`config.mk`:
```
export PLATFORM = ihp-sg13g2
export DESIGN_NAME = job_pe_mo
export DESIGN_NICKNAME = d
export VERILOG_FILES = /design/src/rtl/job_pe_mo.sv
export SDC_FILE = /design/constraint.sdc
export NUM_CORES = 2
export LEC_CHECK = 0
export BUFFER_PORTS_ARGS = -buffer_cell sg13g2_buf_2
export CAP_MARGIN = 15
export CELL_PAD_IN_SITES_DETAIL_PLACEMENT = 1
export CELL_PAD_IN_SITES_GLOBAL_PLACEMENT = 2
export CORE_ASPECT_RATIO = 1.1
export CORE_MARGIN = 20
export CORE_UTILIZATION = 35
export DETAILED_ROUTE_END_ITERATION = 10
export GPL_ROUTABILITY_DRIVEN = 0
export HOLD_SLACK_MARGIN = 0.12
export PLACE_DENSITY = 0.73
export SKIP_CTS_REPAIR_TIMING = 1
export SLEW_MARGIN = 10
export SYNTH_ARGS = -nofsm -noshare
export SYNTH_HDL_FRONTEND = slang
export SYNTH_SLANG_ARGS = --single-unit
export TNS_END_PERCENT = 100
```
`constraint.sdc`:
```
create_clock -name clk -period 3.68 [get_ports clk]
set_input_delay 0.552 -clock clk [delete_from_list [all_inputs] [get_ports clk]]
set_output_delay 0.552 -clock clk [all_outputs]
set_load 0.01 [all_outputs]
```
`src/rtl/job_pe_mo.sv`:
```
// Job processing element: loads a job of hash results, extends match heads in a lazy window, emits sequences.
// Build option JOB_PE_MO_LAZY_EN: full LAZY_LEN window; undefined gives greedy matching (window entry 0 only).
module job_pe_mo #(
  parameter int ADDR_W     = 32,
  parameter int JOB_LEN    = 32,
  parameter int ISSUE_W    = 4,
  parameter int LAZY_LEN   = 4,
  parameter int META_LEN_W = 4,
  parameter int META_HIST  = 16,
  parameter int MLEN_W     = 8,
  parameter int OFF_W      = 16,
  parameter int MIN_MATCH  = 4,
  localparam int TAG_W = $clog2(LAZY_LEN),
  localparam int PTR_W = $clog2(JOB_LEN) + 1
) (
  input  logic                          clk,
  input  logic                          rst,
  input  logic                          in_valid,
  output logic                          in_ready,
  input  logic [ADDR_W-1:0]             in_head_addr,
  input  logic [ISSUE_W-1:0]            in_hist_valid,
  input  logic [ISSUE_W*ADDR_W-1:0]     in_hist_addr,
  input  logic [ISSUE_W*META_LEN_W-1:0] in_meta_len,
  input  logic [ISSUE_W-1:0]            in_can_ext,
  input  logic                          in_delim,
  output logic                          req_valid,
  input  logic                          req_ready,
  output logic [ADDR_W-1:0]             req_head_addr,
  output logic [ADDR_W-1:0]             req_hist_addr,
  output logic [TAG_W-1:0]              req_tag,
  input  logic                          resp_valid,
  output logic                          resp_ready,
  input  logic [MLEN_W-1:0]             resp_len,
  input  logic [TAG_W-1:0]              resp_tag,
  output logic                          seq_valid,
  input  logic                          seq_ready,
  output logic [PTR_W-1:0]              seq_ll,
  output logic [MLEN_W-1:0]             seq_ml,
  output logic [OFF_W-1:0]              seq_offset,
  output logic                          seq_eoj,
  output logic                          seq_delim,
  output logic [MLEN_W-1:0]             seq_overlap
);
  localparam int IDX_W  = PTR_W - 1;
  localparam int BEATS  = JOB_LEN / ISSUE_W;
  localparam int BEAT_W = (BEATS > 1) ? $clog2(BEATS) : 1;
  localparam int END_W  = ((MLEN_W > PTR_W) ? MLEN_W : PTR_W) + 1;
`ifdef JOB_PE_MO_LAZY_EN
  localparam int WIN_N = LAZY_LEN;
`else
  localparam int WIN_N = 1;
`endif

  typedef enum logic [2:0] {S_LOAD, S_SEEK, S_ISSUE, S_WAIT, S_EMIT, S_SEND, S_TAIL} state_e;

  state_e                state_q, state_d;
  logic [BEAT_W-1:0]     beat_q, beat_d;
  logic [ADDR_W-1:0]     job_head_q, job_head_d;
  logic                  job_delim_q, job_delim_d;
  logic [PTR_W-1:0]      p_q, p_d, seq_ptr_q, seq_ptr_d, match_ptr_q, match_ptr_d;
  logic [LAZY_LEN-1:0]   win_valid_q, win_valid_d, pend_q, pend_d, outst_q, outst_d;
  logic [MLEN_W-1:0]     win_len_q [LAZY_LEN];
  logic [MLEN_W-1:0]     win_len_d [LAZY_LEN];
  logic                  seq_valid_q, seq_valid_d, seq_eoj_q, seq_eoj_d, seq_delim_q, seq_delim_d;
  logic [PTR_W-1:0]      seq_ll_q, seq_ll_d, seq_end_q, seq_end_d;
  logic [MLEN_W-1:0]     seq_ml_q, seq_ml_d, seq_ovl_q, seq_ovl_d;
  logic [OFF_W-1:0]      seq_off_q, seq_off_d;

  logic                  pos_valid_q [JOB_LEN];
  logic                  pos_ext_q   [JOB_LEN];
  logic [META_LEN_W-1:0] pos_len_q   [JOB_LEN];
  logic [OFF_W-1:0]      pos_off_q   [JOB_LEN];
  logic [ADDR_W-1:0]     pos_hist_q  [JOB_LEN];
  logic                  tbl_we;

  function automatic int msb_idx(input logic [OFF_W-1:0] v);
    msb_idx = 0;
    for (int b = 0; b < OFF_W; b++) if (v[b]) msb_idx = b;
  endfunction

  // First valid position at or after match_ptr.
  logic             seek_found;
  logic [PTR_W-1:0] seek_p;
  always_comb begin
    seek_found = 1'b0;
    seek_p     = '0;
    for (int i = JOB_LEN - 1; i >= 0; i--) begin
      if (pos_valid_q[i] && (PTR_W'(i) >= match_ptr_q)) begin
        seek_found = 1'b1;
        seek_p     = PTR_W'(i);
      end
    end
  end

  logic [TAG_W-1:0] iss_k;
  logic [PTR_W-1:0] iss_pos;
  always_comb begin
    iss_k = '0;
    for (int k = LAZY_LEN - 1; k >= 0; k--) if (pend_q[k]) iss_k = TAG_W'(k);
  end
  assign iss_pos = p_q + PTR_W'(iss_k);

  assign in_ready      = (state_q == S_LOAD);
  assign resp_ready    = (state_q == S_ISSUE) || (state_q == S_WAIT);
  assign req_valid     = (state_q == S_ISSUE) && (|pend_q);
  assign req_tag       = iss_k;
  assign req_head_addr = job_head_q + ADDR_W'(iss_pos) + ADDR_W'(META_HIST);
  assign req_hist_addr = pos_hist_q[iss_pos[IDX_W-1:0]] + ADDR_W'(META_HIST);

  // Best candidate: highest 4*len - log2(offset), strict compare keeps the lowest k on ties.
  logic             best_found;
  logic [TAG_W-1:0] best_k;
  logic [PTR_W-1:0] best_pos;
  logic [END_W-1:0] best_end;
  always_comb begin
    int               score;
    int               best_score;
    logic [PTR_W-1:0] pos;
    best_found = 1'b0;
    best_k     = '0;
    best_score = 0;
    score      = 0;
    pos        = '0;
    for (int k = 0; k < LAZY_LEN; k++) begin
      pos   = p_q + PTR_W'(k);
      score = 4 * int'(win_len_q[k]) - msb_idx(pos_off_q[pos[IDX_W-1:0]]);
      if (win_valid_q[k] && (win_len_q[k] >= MLEN_W'(MIN_MATCH)) &&
          (!best_found || (score > best_score))) begin
        best_found = 1'b1;
        best_k     = TAG_W'(k);
        best_score = score;
      end
    end
  end
  assign best_pos = p_q + PTR_W'(best_k);
  assign best_end = END_W'(best_pos) + END_W'(win_len_q[best_k]);

  always_comb begin
    logic [PTR_W-1:0] widx;
    logic [MLEN_W:0]  sum;
    // NOTE: every next-state value defaults to its register so no path can infer a latch.
    state_d     = state_q;     beat_d      = beat_q;      job_head_d  = job_head_q;
    job_delim_d = job_delim_q; p_d         = p_q;         seq_ptr_d   = seq_ptr_q;
    match_ptr_d = match_ptr_q; win_valid_d = win_valid_q; pend_d      = pend_q;
    outst_d     = outst_q;     win_len_d   = win_len_q;   seq_valid_d = seq_valid_q;
    seq_ll_d    = seq_ll_q;    seq_ml_d    = seq_ml_q;    seq_off_d   = seq_off_q;
    seq_eoj_d   = seq_eoj_q;   seq_delim_d = seq_delim_q; seq_ovl_d   = seq_ovl_q;
    seq_end_d   = seq_end_q;   tbl_we      = 1'b0;        widx        = '0;
    sum         = '0;
    case (state_q)
      S_LOAD: if (in_valid) begin
        tbl_we = 1'b1;
        beat_d = beat_q + BEAT_W'(1);
        if (beat_q == '0) job_head_d = in_head_addr;
        if (beat_q == BEAT_W'(BEATS - 1)) begin
          job_delim_d = in_delim;
          beat_d      = '0;
          seq_ptr_d   = '0;
          match_ptr_d = '0;
          state_d     = S_SEEK;
        end
      end
      S_SEEK: begin
        if (!seek_found) begin
          seq_valid_d = 1'b1;
          seq_ll_d    = PTR_W'(JOB_LEN) - seq_ptr_q;
          seq_ml_d    = '0;
          seq_off_d   = '0;
          seq_ovl_d   = '0;
          seq_eoj_d   = 1'b1;
          seq_delim_d = job_delim_q;
          state_d     = S_TAIL;
        end else begin
          p_d = seek_p;
          for (int k = 0; k < LAZY_LEN; k++) begin
            widx           = seek_p + PTR_W'(k);
            win_valid_d[k] = (k < WIN_N) && !widx[PTR_W-1] && pos_valid_q[widx[IDX_W-1:0]];
            win_len_d[k]   = win_valid_d[k] ? MLEN_W'(pos_len_q[widx[IDX_W-1:0]]) : '0;
            pend_d[k]      = win_valid_d[k] && pos_ext_q[widx[IDX_W-1:0]];
          end
          outst_d = '0;
          state_d = (|pend_d) ? S_ISSUE : S_WAIT;
        end
      end
      S_ISSUE, S_WAIT: begin
        if (resp_valid && outst_q[resp_tag]) begin
          sum                 = {1'b0, win_len_q[resp_tag]} + {1'b0, resp_len};
          win_len_d[resp_tag] = sum[MLEN_W] ? '1 : sum[MLEN_W-1:0];
          outst_d[resp_tag]   = 1'b0;
        end
        if (req_valid && req_ready) begin
          pend_d[iss_k]  = 1'b0;
          outst_d[iss_k] = 1'b1;
        end
        if (pend_d == '0) state_d = (outst_d == '0) ? S_EMIT : S_WAIT;
      end
      S_EMIT: begin
        if (!best_found) begin
          match_ptr_d = p_q + PTR_W'(1);
          state_d     = S_SEEK;
        end else begin
          seq_valid_d = 1'b1;
          seq_ll_d    = best_pos - seq_ptr_q;
          seq_ml_d    = win_len_q[best_k];
          seq_off_d   = pos_off_q[best_pos[IDX_W-1:0]];
          seq_eoj_d   = (best_end >= END_W'(JOB_LEN));
          seq_ovl_d   = seq_eoj_d ? MLEN_W'(best_end - END_W'(JOB_LEN)) : '0;
          seq_delim_d = job_delim_q && seq_eoj_d;
          seq_end_d   = PTR_W'(best_end);
          state_d     = S_SEND;
        end
      end
      S_SEND: if (seq_ready) begin
        seq_valid_d = 1'b0;
        if (seq_eoj_q) begin
          state_d = S_LOAD;
        end else begin
          seq_ptr_d   = seq_end_q;
          match_ptr_d = seq_end_q;
          state_d     = S_SEEK;
        end
      end
      S_TAIL: if (seq_ready) begin
        seq_valid_d = 1'b0;
        state_d     = S_LOAD;
      end
      default: state_d = S_LOAD;
    endcase
  end

  always_ff @(posedge clk) begin
    if (rst) begin
      state_q     <= S_LOAD;  beat_q      <= '0;  job_head_q  <= '0;  job_delim_q <= 1'b0;
      p_q         <= '0;      seq_ptr_q   <= '0;  match_ptr_q <= '0;  win_valid_q <= '0;
      pend_q      <= '0;      outst_q     <= '0;  seq_valid_q <= 1'b0; seq_ll_q   <= '0;
      seq_ml_q    <= '0;      seq_off_q   <= '0;  seq_eoj_q   <= 1'b0; seq_delim_q <= 1'b0;
      seq_ovl_q   <= '0;      seq_end_q   <= '0;
      for (int k = 0; k < LAZY_LEN; k++) win_len_q[k] <= '0;
    end else begin
      state_q     <= state_d;     beat_q      <= beat_d;      job_head_q  <= job_head_d;
      job_delim_q <= job_delim_d; p_q         <= p_d;         seq_ptr_q   <= seq_ptr_d;
      match_ptr_q <= match_ptr_d; win_valid_q <= win_valid_d; pend_q      <= pend_d;
      outst_q     <= outst_d;     seq_valid_q <= seq_valid_d; seq_ll_q    <= seq_ll_d;
      seq_ml_q    <= seq_ml_d;    seq_off_q   <= seq_off_d;   seq_eoj_q   <= seq_eoj_d;
      seq_delim_q <= seq_delim_d; seq_ovl_q   <= seq_ovl_d;   seq_end_q   <= seq_end_d;
      win_len_q   <= win_len_d;
    end
  end

  // NOTE: the job table is reset too, so a job abandoned by rst never leaves stale hits behind.
  always_ff @(posedge clk) begin
    if (rst) begin
      for (int i = 0; i < JOB_LEN; i++) begin
        pos_valid_q[i] <= 1'b0;
        pos_ext_q[i]   <= 1'b0;
        pos_len_q[i]   <= '0;
        pos_off_q[i]   <= '0;
        pos_hist_q[i]  <= '0;
      end
    end else if (tbl_we) begin
      for (int i = 0; i < ISSUE_W; i++) begin
        pos_valid_q[IDX_W'(int'(beat_q) * ISSUE_W + i)] <= in_hist_valid[i];
        pos_ext_q[IDX_W'(int'(beat_q) * ISSUE_W + i)]   <= in_can_ext[i];
        pos_len_q[IDX_W'(int'(beat_q) * ISSUE_W + i)]   <= in_meta_len[i*META_LEN_W +: META_LEN_W];
        pos_hist_q[IDX_W'(int'(beat_q) * ISSUE_W + i)]  <= in_hist_addr[i*ADDR_W +: ADDR_W];
        pos_off_q[IDX_W'(int'(beat_q) * ISSUE_W + i)]   <=
          OFF_W'(in_head_addr + ADDR_W'(i) - in_hist_addr[i*ADDR_W +: ADDR_W]);
      end
    end
  end

  assign seq_valid   = seq_valid_q;
  assign seq_ll      = seq_ll_q;
  assign seq_ml      = seq_ml_q;
  assign seq_offset  = seq_off_q;
  assign seq_eoj     = seq_eoj_q;
  assign seq_delim   = seq_delim_q;
  assign seq_overlap = seq_ovl_q;
endmodule
```
After elaboration in Yosys (flattened, before gate mapping)
Memory sizes are Yosys's and may differ from the RTL's. A register that Yosys moved wholly into a read port is not among the register bits.
Cells that the tools add are included.
Word-level totals
  output and inout bits: 110
  word-level logic and storage cells: 406
  register bits: 145
  RAM bits: 1728
  bits of input ports: 201
  memories kept: 5
Memories
  pos_hist_q: words 32, bits a word 32, rd ports 1, clocked after Yosys merged registers in 0, write ports 32, line 73  | logic [ADDR_W-1:0] pos_hist_q [JOB_LEN];
  pos_off_q: words 32, bits a word 16, rd ports 1, clocked after Yosys merged registers in 1, write ports 32, line 72  | logic [OFF_W-1:0] pos_off_q [JOB_LEN];
  pos_len_q: words 32, bits a word 4, rd ports 1, clocked after Yosys merged registers in 0, write ports 32, line 71  | logic [META_LEN_W-1:0] pos_len_q [JOB_LEN];
  pos_ext_q: words 32, bits a word 1, rd ports 1, clocked after Yosys merged registers in 0, write ports 32, line 70  | logic pos_ext_q [JOB_LEN];
  pos_valid_q: words 32, bits a word 1, rd ports 33, clocked after Yosys merged registers in 0, write ports 32, line 69  | logic pos_valid_q [JOB_LEN];
Cells by class
  reductions and logical operators: 88
  multiplexer cells: 205
  $lt $le $gt $ge: 40
  $add $sub $neg: 21
  eq/ne operators: 19
  bitwise gates (word level): 6
Operators by type and width (number)
  two-way mux 6 bit: 37
  two-way mux 32 bit: 6
  OR reduction 32 bit: 4
  two-way mux 5 bit: 24
  >= comparator 5 x 6 -> 1 bit (first input constant): 16
  two-way mux 16 bit: 6
  two-way mux 1 bit: 79
  adder 32 x 5 -> 32 bit (second input constant): 2
  two-way mux 8 bit: 8
  one-hot mux 32 bit (2 select lines): 1
  OR reduction 16 bit: 4
  subtractor 16 bit: 4
  two-way mux 4 bit: 13
  >= comparator 4 x 6 -> 1 bit (first input constant): 8
  logical AND 1 bit: 42
  adder 16 x 2 -> 16 bit (second input constant): 2
  adder 32 x 6 -> 32 bit: 1
  bitwise mux 32 bit: 1
  one-hot mux 16 bit (2 select lines): 1
  one-hot mux 8 bit (2 select lines): 2
  two-way mux 3 bit: 9
  >= comparator 3 x 6 -> 1 bit (first input constant): 4
  one-hot mux 6 bit (2 select lines): 2
  inequality test 2 bit (second input constant): 10
  other kinds (51): 93

Longest topological paths before layout
  depth after elaboration: 40
  depth in mapped cells: 22
  gate-level depth less buffers: 13

Worst setup path after synthesis
No wires, ideal clock.
  path kind: reg-to-output
  start point: register p_q[1]
  end point: output req_hist_addr[3]
  buffers on the path: 11
  path slack: 0.542 ns
  cell stages (with the launch flop): 19
  required time: 3.128 ns
  arrival time: 2.586 ns
  cell sequence: dfrbpq_1 buf_8 nand2_2 and2_1 buf_2 nor3_2 buf_8 xnor2_1 buf_8 buf_16 buf_8 buf_8 buf_4 buf_2 buf_4 buf_2 mux4_1 mux4_1 mux2_1
On the way
  word-level cells in the longest chain between the ends: 3
RTL lines
  start: declaration: line 60  | logic [PTR_W-1:0] p_q, p_d, seq_ptr_q, seq_ptr_d, match_ptr_q, match_ptr_d;
  start signal: assignment: line 241  | job_delim_q <= job_delim_d; p_q <= p_d; seq_ptr_q <= seq_ptr_d;
  adder 6 x 2 -> 6 bit: line 101  | assign iss_pos = p_q + PTR_W'(iss_k);
  memory read (32 x 32 bit)
  adder 32 x 5 -> 32 bit: line 108  | assign req_hist_addr = pos_hist_q[iss_pos[IDX_W-1:0]] + ADDR_W'(META_HIST);
  end: declaration: line 29  | output logic [ADDR_W-1:0] req_hist_addr,
Every way passes these cells.

Worst setup path after layout
  start point: register pend_q[2]
  end point: output req_hist_addr[31]
On the way
  word-level cells in the longest chain between the ends: 6
RTL lines
  start: declaration: line 61  | logic [LAZY_LEN-1:0] win_valid_q, win_valid_d, pend_q, pend_d, outst_q, outst_d;
  start signal: assignment: line 242  | match_ptr_q <= match_ptr_d; win_valid_q <= win_valid_d; pend_q <= pend_d;
  two-way mux 2 bit (3 in series): line 99  | for (int k = LAZY_LEN - 1; k >= 0; k--) if (pend_q[k]) iss_k = TAG_W'(k);
  adder 6 x 2 -> 6 bit: line 101
  memory read (32 x 32 bit)
  adder 32 x 5 -> 32 bit: line 108
Every way passes these cells.

==> metrics.md <==
| Metric | Value |
|---|---|
| Status | `finished with violations` |
| Violated checks | `setup timing` |
| CTS clk-pin slew, worst paths | `0.02 ns` |
| Synth top area cells | `dfrbpq_1 (52%), mux4_1 (9.8%), nand2_1 (8.1%)` |
| CORE AREA | `502900 um^2` |
| CP Max Fanout | `8` |
| Share of layout cells above drive strength 1 | `0.07397` |
| Drt wl/cell | `37.64 um` |
| Syn avg cell area | `17.55 um^2` |
| Port Buf Inserts | `310` |
| Vias per cell | `6.158` |
| CP Class | `register to output port` |
| Crit-path max cell delay | `0.35 ns` |
| Initial Utilization | `0.3530` |
| First drt pass iteration count | `5` |
| Fmax | `237.3 MHz` |
| Final Max Slew Viols | `0` |
| Final Cycle Share | `1.145` |
| Metal4 Wirelength | `10.84 mm` |
| Synth warnings | `1` |
| Post-Route WL | `481.9 mm` |
| Max-fanout violation count | `0` |
| Placed Area | `194900 um^2` |
| Count of state elements after synthesis | `1877` |
| CTS tree | `done` |
| Metal3 Wirelength | `219.4 mm` |
| DR DRC count | `0` |
| Wire length on Metal2 | `251.4 mm` |
| Slowest cell on crit path | `or4_1` |
| DR vias | `78840` |
| Highest metal used | `Metal5` |
| Clock share of power | `0.335` |
| Crit path cell chain | `buf_8 > nor2_1 > a221oi_1 > buf_2 > xnor2_1 > buf_8 > buf_8 > nor2_2 > a221oi_1 > a22oi_1 > a22oi_1 > a21oi_2 > or4_1 > buf_8 > nor4_2 > buf_8 > nand4_1 > xnor2_1 > buf_2` |
| Worst path top cell family by delay | `compound AO/OA/AOI/OAI gates` |
| Area leader, netlist | `dfrbpq_1` |
| CTS Buffer Depth | `4` |
| Die width | `719.0 um` |
| WP buf/inv | `7` |
| Commonest non-fill, non-tap cell in the layout | `nand2_1` |
| CP required | `3.13 ns` |
| Tap Count | `0` |
| Reg power frac | `0.513` |
| Initial detailed-routing violation count | `3767` |
| Worst slew pin tran | `1.066 ns` |
| Initial antenna violation count | `14` |
| Switch share | `0.2126` |
| Final Cell Area | `210900 um^2` |
| RSZ-0062 raised after global routing | `yes` |
| Die outline height | `786.9 um` |
| Leakage power | `18.28 uW` |
| Die ar. | `565800 um^2` |
| Gr ovfl total | `0` |
| Period minus WS final | `4.214 ns` |
| Critical path arrival | `3.66 ns` |
| Pwr/cell area | `280.1 nW/um^2` |
| H-tree levels | `6` |
| Slew margin rel. | `0.5748` |
| Total GRT Usage | `0.1062` |
| Synth cell types | `38` |
| VDD IR-drop max | `17.91 mV` |
| Psw | `12560 uW` |
| Final setup fails | `46` |
| Post-DRT Antenna Nets | `0` |
| Clock Latency Late Sink | `0.45 ns` |
| Largest net degree at the start of global routing | `9` |
| Max-Cap Viols | `0` |
| Total CTS buffers | `308` |
| Total internal power | `46490 uW` |
| TNS Setup | `-11.93 ns` |
| Clock skew | `0.01934 ns` |
| Synth Cell Area | `177500 um^2` |
| Layout fillers | `33860` |
| Final Util | `0.4193` |
| Row Count | `196` |
| Root Driver | `buf_16` |
| Final hold violation count | `0` |
| Ports | `311` |
| Final #Nets | `12980` |
| Logic pwr share | `0.152` |
| Vias in the first global route | `83760` |
| First-pass GRT wire length | `696.6 mm` |
| Setup ws final | `-0.5335 ns` |
| Yosys top cell area share | `0.5181` |
| Area Growth Syn to Fin | `18.79%` |
| Top cell by count, worst path | `buf_8` |
| Most frequent cells in the layout | `nand2_1 (1974), tiehi (1877), dfrbpq_1 (1873), o21ai_1 (1505), buf_1 (1165)` |
| Sequential area share after synthesis | `0.5181` |
| Sink Count | `1877` |
| Hold WC Path Type | `register to register` |
| Syn Inst Count | `10110` |
| Dpl hpwl | `379.0 mm` |
| CP Launch Type | `register` |
| CP Capture Type | `output port` |
## routing by layer
layer   GRT usage  up-vias
Metal3     0.1768     1191
Metal1          -    40060
Metal4   0.002334       35
Metal2     0.2519    37560
Metal5          0        -
## path summary, 6_finish.rpt
| check | from | end | slack (ns) | cells past startpoint |
|---|---|---|---|---|
| worst max-delay path | pend_q[2] | req_hist_addr[31] | -0.53 | 19 |
| worst min-delay path | pos_off_q[3][6] | pos_off_q[3][6] | 0.28 | 2 |
| worst max register to register | match_ptr_q[0] | pend_q[0] | 0.59 | 15 |
| worst min register to register | pos_off_q[3][6] | pos_off_q[3][6] | 0.28 | 2 |
## per-stage QoR
stage | hold slack (ns) | setup slack, ns | total power [uW] | instances
global placement | 0.2707 | -0.3283 | 39220 | 12420
floorplan | 0.2622 | 0.5420 | 36250 | 11990
finish | 0.2801 | -0.5335 | 59070 | 12800
CTS | 0.06051 | -1.003 | 59050 | 12750
detailed placement | 0.2755 | -0.3236 | 39380 | 12420
global route | 0.1237 | -0.9941 | 60820 | 12800
## sequential cells by signal, summed over array words and instances, names as in the netlist, 3 cells and up, named ones only
name         count
win_len_q       32
pos_len_q      128
pos_ext_q       32
outst_q          4
job_head_q      32
match_ptr_q      6
pos_off_q      512
seq_overlap      8
pos_hist_q    1024
pend_q           4
pos_valid_q     32
beat_q           3
seq_ll           6
seq_offset      16
seq_end_q        6
state_q          3
seq_ptr_q        6
seq_ml           8
p_q              5
## logic make-up after synthesis
family | Yosys count | share of synthesized area
simple gates | 3315 | 0.1495
compound gates | 2330 | 0.1270
flops | 1877 | 0.5181
buf+inv | 1779 | 0.07584
mux | 581 | 0.1108
xor+xnor | 230 | 0.01881
other cells | 1 | 0.00004089
## power by group through the flow
stage          Combinational (uW)  Sequential [uW]  Clock [uW]
2_1_floorplan                6150            30100           0
3_3_place_gp                 8750            30500           0
3_5_place_dp                 8870            30500           0
4_1_cts                      8910            30300       19900
5_1_grt                      9780            30400       20700
6_report                     8980            30300       19800
## layout make-up
cell class / count / area, um^2 / area share
clock buffers: 330 / 14950 / 0.07089
inverters: 521 / 2836 / 0.01345
multi-input cells: 6456 / 72270 / 0.3427
flip-flops and latches: 1877 / 91960 / 0.4361
repair buffers: 1741 / 15220 / 0.07217
tie cells: 1877 / 13620 / 0.06461
diodes: 1 / 5.443 / 0.00002582
## worst register-to-register path, stage delays in order, from the launching register on
cell	delay, ns
dfrbpq_1	0.20
buf_1	0.20
nand2_1	0.23
o21ai_1	0.21
and2_1	0.13
a21oi_1	0.10
a221oi_1	0.22
o21ai_1	0.12
o21ai_1	0.31
buf_8	0.19
buf_2	0.14
mux4_1	0.26
mux4_1	0.29
nand3_1	0.13
a21oi_1	0.08
or2_1	0.14
## Yosys cell counts, drive strengths merged
cell       n
or2       46
or4       17
nand3    544
o21ai   1505
and3      34
and2      60
mux2     124
and4       7
nor4      32
xor2      67
xnor2    163
or3        5
inv      521
a21oi    235
nor3     114
tiehi      1
buf     1258
nor2     273
nand2b    85
a221oi    49
nand2   1979
dfrbpq  1877
nand4     45
a21o      85
mux4     457
nor2b     65
nand3b     9
a22oi    456
(Power assumes the default switching activity.)
